`src/rtl/seq_fsm_pkg.sv`:
```
// Shared definitions for the serial frame transmitter family.
//   tx_state_t : frame FSM states
//   SYNC_1010  : default sync marker
//   max()      : integer maximum, used for counter sizing
package seq_fsm_pkg;

   // Prefixed names keep the GAP state clear of the GAP parameter of the
   // modules that import this package.
   typedef enum logic [1:0] {
      ST_IDLE = 2'd0,
      ST_MARK = 2'd1,
      ST_DATA = 2'd2,
      ST_GAP  = 2'd3
   } tx_state_t;

   localparam logic [3:0] SYNC_1010 = 4'b1010;

   function automatic int max(input int a, input int b);
      return (a > b) ? a : b;
   endfunction

endpackage

```
`src/rtl/piso_shift_reg.sv`:
```
// Parallel-in serial-out shift register, MSB first.
//   clk, rst : clock, asynchronous active-high reset
//   load_i   : capture data_i (has priority over shift_i)
//   shift_i  : shift left by one, zero fill
//   data_i   : parallel word
//   msb_o    : current most significant bit
module piso_shift_reg #(
   parameter int W = 8
) (
   input  logic         clk,
   input  logic         rst,
   input  logic         load_i,
   input  logic         shift_i,
   input  logic [W-1:0] data_i,
   output logic         msb_o
);

   logic [W-1:0] sr_q, sr_d;

   always_comb begin
      sr_d = sr_q;
      if (load_i)
         sr_d = data_i;
      else if (shift_i)
         sr_d = sr_q << 1;   // stays W wide, so W==1 simply clears
   end

   always_ff @(posedge clk or posedge rst) begin
      if (rst) sr_q <= '0;
      else     sr_q <= sr_d;
   end

   assign msb_o = sr_q[W-1];

endmodule

```
`src/rtl/seq_frame_tx.sv`:
```
// Serial frame transmitter: sync marker, payload MSB-first, idle gap.
//   clk, rst   : clock, asynchronous active-high reset
//   in_data    : payload word, accepted on in_valid && in_ready
//   in_valid   : payload offered
//   in_ready   : high in IDLE only (low while in reset)
//   tx_out     : serial bit, IDLE_BIT outside marker/payload
//   tx_valid   : tx_out carries a marker or payload bit
//   busy       : frame in progress
//   frame_done : one-cycle pulse in the cycle after the last payload bit
// All outputs decode registered state only.
module seq_frame_tx
   import seq_fsm_pkg::*;
#(
   parameter int                    DATA_W   = 8,
   parameter int                    MARKER_W = 4,
   parameter logic [MARKER_W-1:0]   MARKER   = MARKER_W'(SYNC_1010),
   parameter int                    GAP      = 2,
   parameter logic                  IDLE_BIT = 1'b0
) (
   input  logic              clk,
   input  logic              rst,
   input  logic [DATA_W-1:0] in_data,
   input  logic              in_valid,
   output logic              in_ready,
   output logic              tx_out,
   output logic              tx_valid,
   output logic              busy,
   output logic              frame_done
);

   localparam int CNT_W = $clog2(max(max(DATA_W, MARKER_W), max(GAP, 1)) + 1);

   tx_state_t          state_q, state_d;
   logic [CNT_W-1:0]   cnt_q, cnt_d;
   logic               in_ready_q;
   logic               frame_done_q, frame_done_d;
   logic               sr_load, sr_shift, sr_msb;
   logic               accept;
   logic [MARKER_W-1:0] mark_sh;

   // in_ready_q tracks "next state is IDLE", so it equals (state_q == IDLE)
   // except that it stays low through reset and the release cycle.
   assign accept = in_valid && in_ready_q;

   always_comb begin
      state_d      = state_q;
      cnt_d        = cnt_q;
      frame_done_d = 1'b0;
      sr_load      = 1'b0;
      sr_shift     = 1'b0;
      case (state_q)
         ST_IDLE: begin
            if (accept) begin
               sr_load = 1'b1;
               cnt_d   = CNT_W'(MARKER_W - 1);
               state_d = ST_MARK;
            end
         end
         ST_MARK: begin
            if (cnt_q == '0) begin
               cnt_d   = CNT_W'(DATA_W - 1);
               state_d = ST_DATA;
            end else begin
               cnt_d = cnt_q - 1'b1;
            end
         end
         ST_DATA: begin
            sr_shift = 1'b1;
            if (cnt_q == '0) begin
               frame_done_d = 1'b1;
               if (GAP > 0) begin
                  cnt_d   = CNT_W'(GAP - 1);
                  state_d = ST_GAP;
               end else begin
                  state_d = ST_IDLE;
               end
            end else begin
               cnt_d = cnt_q - 1'b1;
            end
         end
         ST_GAP: begin
            if (cnt_q == '0) state_d = ST_IDLE;
            else             cnt_d   = cnt_q - 1'b1;
         end
         default: state_d = ST_IDLE;
      endcase
   end

   always_ff @(posedge clk or posedge rst) begin
      if (rst) begin
         state_q      <= ST_IDLE;
         cnt_q        <= '0;
         in_ready_q   <= 1'b0;
         frame_done_q <= 1'b0;
      end else begin
         state_q      <= state_d;
         cnt_q        <= cnt_d;
         in_ready_q   <= (state_d == ST_IDLE);
         frame_done_q <= frame_done_d;
      end
   end

   piso_shift_reg #(.W(DATA_W)) u_sr (
      .clk     (clk),
      .rst     (rst),
      .load_i  (sr_load),
      .shift_i (sr_shift),
      .data_i  (in_data),
      .msb_o   (sr_msb)
   );

   // Marker bit cnt selected by shifting, avoiding an index-width mismatch
   // when the counter is wider than the marker needs.
   assign mark_sh = MARKER >> cnt_q;

   always_comb begin
      tx_out = IDLE_BIT;
      case (state_q)
         ST_MARK: tx_out = mark_sh[0];
         ST_DATA: tx_out = sr_msb;
         default: tx_out = IDLE_BIT;
      endcase
   end

   assign tx_valid   = (state_q == ST_MARK) || (state_q == ST_DATA);
   assign busy       = (state_q != ST_IDLE);
   assign in_ready   = in_ready_q;
   assign frame_done = frame_done_q;

endmodule

```
`config.mk`:
```
export PLATFORM = ihp-sg13g2
export DESIGN_NAME = seq_frame_tx
export DESIGN_NICKNAME = d
export VERILOG_FILES = /design/src/rtl/seq_fsm_pkg.sv /design/src/rtl/piso_shift_reg.sv /design/src/rtl/seq_frame_tx.sv
export SDC_FILE = /design/constraint.sdc
export NUM_CORES = 1
export LEC_CHECK = 0
export BUFFER_PORTS_ARGS = -buffer_cell sg13g2_buf_2
export CORE_AREA = 20 20 83 86
export CTS_CLUSTER_SIZE = 7
export DETAILED_ROUTE_END_ITERATION = 8
export DIE_AREA = 0 0 103 106
export PLACE_DENSITY_LB_ADDON = 0.15
export SYNTH_ARGS = -nofsm -noshare
export SYNTH_HDL_FRONTEND = slang
export SYNTH_HIERARCHICAL = 1
export SYNTH_SLANG_ARGS = --single-unit
```
`constraint.sdc`:
```
create_clock -name clk -period 1.3 [get_ports clk]
set_input_delay 0.195 -clock clk [delete_from_list [all_inputs] [get_ports clk]]
set_output_delay 0.195 -clock clk [all_outputs]
set_load 0.05 [all_outputs]
```
Word level (Yosys, flattened, before mapping)
Cells that the tools add are included.
{"block": "op_classes", "add_sub_neg": 1, "eq_ne": 5, "n_shift": 1, "mux": 18, "reduce_logical": 8}
{"operator": "$mux 4", "count": 4}
{"operator": "$mux 8", "count": 2}
{"operator": "$pmux 4 s4", "count": 1}
{"operator": "$mux 2", "count": 4}
{"operator": "$pmux 2 s4", "count": 1}
{"operator": "$mux 1", "count": 5}
{"operator": "$eq 2x2->1 const B", "count": 2}
{"operator": "$logic_not 2->1", "count": 2}
{"operator": "$logic_not 4->1", "count": 1}
{"operator": "$ne 2x2->1 const B", "count": 2}
{"operator": "$reduce_bool 2->1", "count": 2}
{"operator": "$shr 4x4->1 const A", "count": 1}
{"operator": "$sub 4x1->4 const B", "count": 1}
{"operator": "$eq 2x1->1 const B", "count": 1}
{"operator": "$pmux 1 s2", "count": 1}
{"operator": "$reduce_and 2->1", "count": 1}
{"operator": "$logic_and 1x1->1", "count": 1}
{"operator": "$logic_or 1x1->1", "count": 1}
{"block": "totals", "reg_bits": 16, "inputBits": 11, "output_inout_bits": 5, "wordCells": 38}

Logic depth before layout (Yosys ltp)
Gate-level depths: netlist (run 1).
{"block": "depth", "depth_word": 4, "mapped_depth": 7}

By module
Netlist (run 1), hierarchy kept.
{"module": "seq_frame_tx", "n_inst": 1, "cells_per_inst": 44, "area_each_um2": 745.7, "seq_area_each_um2": 391.9}
{"module": "piso_shift_reg", "n_inst": 1, "cells_per_inst": 28, "area_each_um2": 736.6, "seq_area_each_um2": 391.9}

Worst setup path before layout (run 1)
Ideal clock, no wire load.
{"block": "synth_timing", "path_kind": "register to register", "start": "reg state_q[1]", "end": "reg u_sr.sr_q[1]", "setup_time_ns": 0.122, "arrival_ns": 0.950, "path_slack_ns": 0.228, "path_stages_with_launch": 7, "n_path_buf": 1, "synth_period_minus_slack_ns": 1.072, "path_cell_list": "dfrbpq_1 -> nor2_2 -> inv_2 -> or2_1 -> inv_4 -> buf_4 -> mux2_1"}
{"block": "synth_between", "elab_chain_cells": 3, "word_cells_on_any_way": 6, "cone_classes": "eq/ne (1); mux (3); reduce/logical (2)"}
{"item": "from (decl)", "line": "seq_frame_tx.sv:33", "text": "tx_state_t state_q, state_d;"}
{"item": "from (signal assigned)", "line": "seq_frame_tx.sv:96", "text": "state_q <= state_d;"}
{"item": "$logic_not 2->1 *", "line": "seq_frame_tx.sv:51", "text": "case (state_q)"}
{"item": "$mux 1 *", "line": "seq_frame_tx.sv:51"}
{"item": "net sr_load", "line": "seq_frame_tx.sv:37", "text": "logic sr_load, sr_shift, sr_msb;"}
{"item": "$mux 8 / $reduce_bool 2->1 (equally long branches)"}
{"item": "to (signal assigned)", "line": "piso_shift_reg.sv:30", "text": "else sr_q <= sr_d;"}
{"item": "to (decl)", "line": "piso_shift_reg.sv:18", "text": "logic [W-1:0] sr_q, sr_d;"}
The timed path passes the listed nets; every way through them passes the cells marked *.
A chain may end at the register's enable or synchronous reset.

Worst setup path in the final report (run 1)
{"block": "layout_timing", "start": "reg state_q[1]", "end": "out tx_out"}
{"block": "layout_between", "elab_chain_cells": 2, "word_cells_on_any_way": 3, "cone_classes": "eq/ne (2); mux (1)"}
{"item": "$eq 2x2->1 / $eq 2x1->1 (equally long branches)", "line": "seq_frame_tx.sv:118", "text": "case (state_q)"}
{"item": "$pmux 1 s2 *", "line": "seq_frame_tx.sv:118"}
{"item": "to (decl)", "line": "seq_frame_tx.sv:25", "text": "output logic tx_out,"}
Every way passes the cells marked *; elsewhere a longest branch is shown, timed or not.

==> metrics, run 1 <==
r2r setup slk ~0.20 ns; CP Launch Type register; fin. max-slew vios 0; vias in the first global route 590; share of cells above drive strength 1 0.269; Syn Area/Cell 20.6 µm²; P_int ~1.4 mW; CTS max path bufs 2; sequential share of the synthesized area 0.529; status finished, final reports clean; final net count 106; largest net degree at the start of global routing 9; Sw Share 0.294; grt Metal3 use 0.0504; Tcrit/Tclk final 0.869; antenna violations before repair 0; Vias per Instance 5.91; DRT Pass-1 Iters 4; DRC 0; CTS HTree Levels 2; clock share of power 0.089; Tapcells 0; Max Fclk between 800 and 900 MHz; CP arrival 0.93 ns; Metal3 wire len 1.00 mm; setup TNS 0 ns; Metal2 Routed Length between 1 and 1.5 mm; detailed placer's ending HPWL 1.71 mm; Yosys warnings 4; Metal4 global-route usage 0; Distinct cells, synth 24; Slew HR 0.905; top_reg_cell synth dfrbpq_1; cts bufs inserted 5; Crit. End Element output port; P&R area growth vs syn 9.79%; Final ANT Viol Nets 0; combinational share of power 0.375; post-CTS setup buffers 0; Ports 16; Metal4 routed WL 21 µm; core footprint 3770 µm²; routed vias 550; Worst EP required 1.11 ns; top-count cell post-synth dfrbpq_1; Place WS 0.213 ns; worst-path fanout max 8; critical path type register to output port; Die X 103 µm; final setup vio count 0; Clk Latency, worst-skew pair 0.18 ns; max-fanout violation count 0; fin worst setup slack 0.171 ns; Tot Pwr between 2 and 2.5 mW; Die Span Y 106 µm; die area 10,900 µm²; ant diodes 0; unrepaired setup endpoints after global routing false; TritonCTS clock tree built; Initial Utilization 0.393; Total GRT Usage 0.0325; Slew @ Worst Pin roughly 0.24 ns; ranking of synthesized cells by area dfrbpq_1 53%, mux2_1 17%, buf_16 3.1%, o21ai_1 3.1%, nand2_1 2.9%; number of gates resized after CTS 0; Fin. Hold Viols 0; Wirelength per Cell around 24 µm; synth cell count leaders 16 x dfrbpq_1, 14 x mux2_1, 6 x nand2_1; # hold bufs at CTS 0; peak supply drop between 0.004 and 0.005 V; P_sw 588 µW; syn_nets between 80 and 90; PD cells between 1000 and 1500 nW/µm²; remaining global-route overflow 0; Mapped Cells 72; synthesized area 1480 µm²; row count 16; clock sink count 16; PortBufs 15; Max Cap Viol 0; P_leak 139 nW; global-route wire length before repair 3.65 mm; GRT Max-Usage Layer Metal2; RD Place Congestion between 0.4 and 0.5; Hold Path Class input pin to register; crit path time final 1.13 ns; top cell type's share of synthesized area 0.529; Setup Skew 0.00125 ns; register bit total from synthesis 16; Post-Route WL 2.27 mm; clk slew on worst S/H paths 0.05 ns; sequential share of power 0.536; CTS root buf buf_2; Metal2 Resource Use GR 0.0846; Synth area leader dfrbpq_1; Initial DRC Count 32
-- cell families (layout without fill, tap and decap cells) --
group | after synthesis | count (layout) | share of synthesized area
mux | 14 | 14 | 0.171
buf+inv | 8 | 29 | 0.0673
flops | 16 | 16 | 0.529
simple gates | 25 | 25 | 0.165
compound gates | 7 | 7 | 0.0477
xor+xnor | 2 | 2 | 0.0196
-- metal layers --
metal	share of wire	vias up
Metal4	0.0093	0
Metal2	0.55	243
Metal3	0.44	4
Metal1	-	303
Metal5	0	-
-- power groups by stage --
stage	Clock [mW]	Combinational, mW	Sequential [mW]
finish	0.179	0.751	1.07
global route	0.205	0.823	1.09
CTS	0.185	0.764	1.07
detailed placement	0	0.757	1.08
global placement	0	0.759	1.08
floorplan	0	0.642	1.09
-- worst paths after layout --
check	depth (start not counted)	endpoint	startpoint
worst max-delay path	4	tx_out	state_q[1]$_DFF_PP0_
worst min-delay path	3	u_sr/sr_q[0]$_DFFE_PP0P_	in_data[0]
worst max register to register	4	u_sr/sr_q[5]$_DFFE_PP0P_	state_q[1]$_DFF_PP0_
worst min register to register	2	u_sr/sr_q[0]$_DFFE_PP0P_	u_sr/sr_q[0]$_DFFE_PP0P_
max in group asynchronous	2	cnt_q[2]$_DFFE_PP0P_	rst
min in group asynchronous	2	u_sr/sr_q[7]$_DFFE_PP0P_	rst
-- state kept, by name, indices dropped and copies added (netlist names) --
| register | cells |
|---|---|
| cnt_q | 4 |
| in_ready | 1 |
| state_q | 2 |
| u_sr/sr_q | 8 |
| frame_done | 1 |
-- placed cells by master, fill, tap and decap left out, drive strengths merged, types with 2 or more instances in the layout --
cell type	netlist	routed
o21ai	5	5
buf	2	23
or2	2	2
nand2b	2	2
a21o	2	2
nand3	3	3
inv	6	6
nand2	6	6
nor3	2	2
mux2	14	14
nor4	2	2
dfrbpq	16	16
nor2b	3	3
-- area by class of cell --
type	instances	area, µm²
fill	239	2150
sequential	16	784
multi-input combinational	48	599
timing repair buffer	18	160
clock buffer	5	45.4
inverter	6	39.9
-- worst max-delay path, cell delays in order (launching register included) --
cell and delay (ns):
dfrbpq_1 0.25, nand2b_1 0.13, nor4_1 0.13, a21o_1 0.11, buf_2 0.14
-- per-stage QoR --
step                hold WS, ns  instance area [µm²]  instances   util
finish                    0.177                 1630         93  0.431
global route              0.185                 1630         93  0.431
CTS                       0.171                 1630         93  0.431
detailed placement        0.296                 1580         88  0.419
global placement          0.300                 1580         88  0.419
floorplan                 0.277                 1480         72      -
Note: power is estimated with default switching activity, not from simulation.
==> run 2, diff against run 1 <==
CELL_PAD_IN_SITES_DETAIL_PLACEMENT = 2   (was not set)
CELL_PAD_IN_SITES_GLOBAL_PLACEMENT = 2   (was not set)
CORE_AREA = not set   (was 20 20 83 86)
CORE_MARGIN = 20   (was not set)
CORE_UTILIZATION = 38   (was not set)
DIE_AREA = not set   (was 0 0 103 106)
==> metrics, run 2 (synthesized netlist as in run 1, its figures left out) <==
Sw Share 0.302 (+0.00802); unrepaired setup endpoints after global routing false; grt Metal3 use 0.0643 (+0.0139); critical path type register to register; peak supply drop 0.00628 V (+27%); Ports 16 (unchanged); post-route insts no fill 93 (unchanged); stages on the worst setup path 4 (unchanged); clock share of power 0.091 (+0.002); worst-path fanout max 8 (unchanged); most common cell after layout, fill and taps aside buf_2; biggest regs u_sr/sr_q (8), cnt_q (4), state_q (2); detailed placer's ending HPWL 2.01 mm (+18%); status finished, final reports clean; core footprint 3510 µm² (-7.0%); Place WS 0.139 ns (-0.0740 ns); Tcrit/Tclk final 0.902 (+0.0331); largest net degree at the start of global routing 9 (unchanged); hold path depth 3 (unchanged); CTS max path bufs 2 (unchanged); Initial DRC Count 8 (-75%); max FFs per register 8 (unchanged); Metal2 Resource Use GR 0.0937 (+0.00914); Die Span Y 102 µm (-3.3%); CTS HTree Levels 2 (unchanged); Worst Min Path Start in_data[0]; post-route cell area 1630 µm² (+0.33%); register area 784 µm² (unchanged); Final Util 0.465 (+0.0339); PortBufs 15 (unchanged); Max Cap Viol 0 (unchanged); cts bufs inserted 5 (unchanged); setup TNS 0 ns (unchanged); Final ANT Viol Nets 0 (unchanged); global-route wire length before repair 4.18 mm (+15%); R2R cell count 4 (unchanged); delay of the slowest cell on the worst path 0.28 ns (+0.03 ns); placed cells 88 (unchanged); Wirelength per Cell 27.7 µm (+14%); most frequent cells in the layout 20 x buf_2, 16 x dfrbpq_1, 14 x mux2_1; CP arrival 1.25 ns (+0.32 ns); PD cells 1240 nW/µm² (+1.0%); combinational share of power 0.379 (+0.004); crit path time final 1.17 ns (+0.0430 ns); Slew HR 0.902 (-0.00291); antenna violations before repair 0 (unchanged); routed vias 564 (+2.5%); Worst EP required 1.37 ns (+0.26 ns); P_int 1.42 mW (+0.19%); most flop-heavy register u_sr/sr_q; max-fanout violation count 0 (unchanged); sequential share of power 0.530 (-0.006); reg2reg start state_q[1]$_DFF_PP0_; # hold bufs at CTS 0 (unchanged); Die X 102 µm (-0.53%); fin. max-slew vios 0 (unchanged); Total GRT Usage 0.0386 (+0.00614); Metal4 global-route usage 0 (unchanged); RD Place Congestion 0.483 (-1.9%); clk slew on worst S/H paths 0.05 ns (about the same); final net count 106 (unchanged); fill count 234 (-2.1%); CTS root buf buf_2; CP cell instances nor2b_1 -> buf_1 -> mux2_1 -> mux2_1; DRC 0 (unchanged); Vias per Instance 6.06 (+2.5%); Tot Pwr 2.03 mW (+1.3%); ant diodes 0 (unchanged); CP top delay family multiplexers; Post-Route WL 2.58 mm (+14%); area of the multi-input gates 599 µm² (unchanged); number of gates resized after CTS 0 (unchanged); Setup Skew 0.0100 ns (+0.00880 ns); P&R area growth vs syn 10.2%; remaining global-route overflow 0 (unchanged); CP Launch Type register; hold_ws 0.171 ns (-0.00641 ns); cell mode on critical path mux2_1; Crit. Startpoint state_q[1]$_DFF_PP0_; Crit. End Element register; row count 15 (-1); GRT Max-Usage Layer Metal2; TritonCTS clock tree built; Placement Cell Area 1590 µm² (+0.34%); Worst Path Buf+Inv 1 (unchanged); share of cells above drive strength 1 0.269 (unchanged); Tapcells 0 (unchanged); post-CTS setup buffers 0 (unchanged); fin worst setup slack 0.128 ns (-0.0430 ns); die area 10,500 µm² (-3.9%); clock sink count 16 (unchanged); Clk Latency, worst-skew pair 0.19 ns (about the same); DRT Pass-1 Iters 2 (-2); Slowest-stage cell, CP dfrbpq_1; Initial Utilization 0.422 (+0.0294); P_sw 612 µW (+4.1%); vias in the first global route 635 (+7.6%); P_leak 122 nW (-13%); Hold Path Class input pin to register; Slew @ Worst Pin 0.245 ns (+0.00730 ns); final setup vio count 0 (unchanged); Fin. Hold Viols 0 (unchanged); Max Fclk 853 MHz (-3.7%)
==> run 2: cell types whose count changed in the layout (fill, tap and decap cells not counted) <==
cell,previous run,this run
buf_2,21,20
buf_4,0,1
==> run 2: worst reg2reg max path: stages (launching register included) <==
cell	delay, ns
dfrbpq_1	0.28
nor2b_1	0.19
buf_1	0.24
mux2_1	0.22
mux2_1	0.12
==> run 2: worst paths after layout <==
check	slack, ns	endpoint
setup / recovery	0.13	u_sr/sr_q[3]$_DFFE_PP0P_
hold / removal	0.17	u_sr/sr_q[0]$_DFFE_PP0P_
setup reg to reg	0.13	u_sr/sr_q[3]$_DFFE_PP0P_
hold reg to reg	0.31	u_sr/sr_q[0]$_DFFE_PP0P_
max in group asynchronous	0.85	frame_done$_DFF_PP0_
min in group asynchronous	0.40	u_sr/sr_q[7]$_DFFE_PP0P_
==> run 2: area by class of cell <==
cell class                 instances  share of cell area
sequential                        16               0.480
multi-input combinational         48               0.367
inverter                           6              0.0244
clock buffer                       5              0.0278
timing repair buffer              18               0.101
==> run 2: per-layer routing <==
layer / wire length (µm) / up-vias
Metal4: 6 / 0
Metal5: 0 / -
Metal1: - / 303
Metal2: 1380 / 259
Metal3: 1190 / 2
==> run 2: power by group through the flow <==
stage,clock [mW],sequential (mW),combinational [mW]
final,0.184,1.08,0.769
after global routing,0.214,1.10,0.839
after CTS,0.193,1.08,0.782
after detailed placement,0,1.09,0.778
after global placement,0,1.08,0.758
after floorplan,0,1.09,0.642
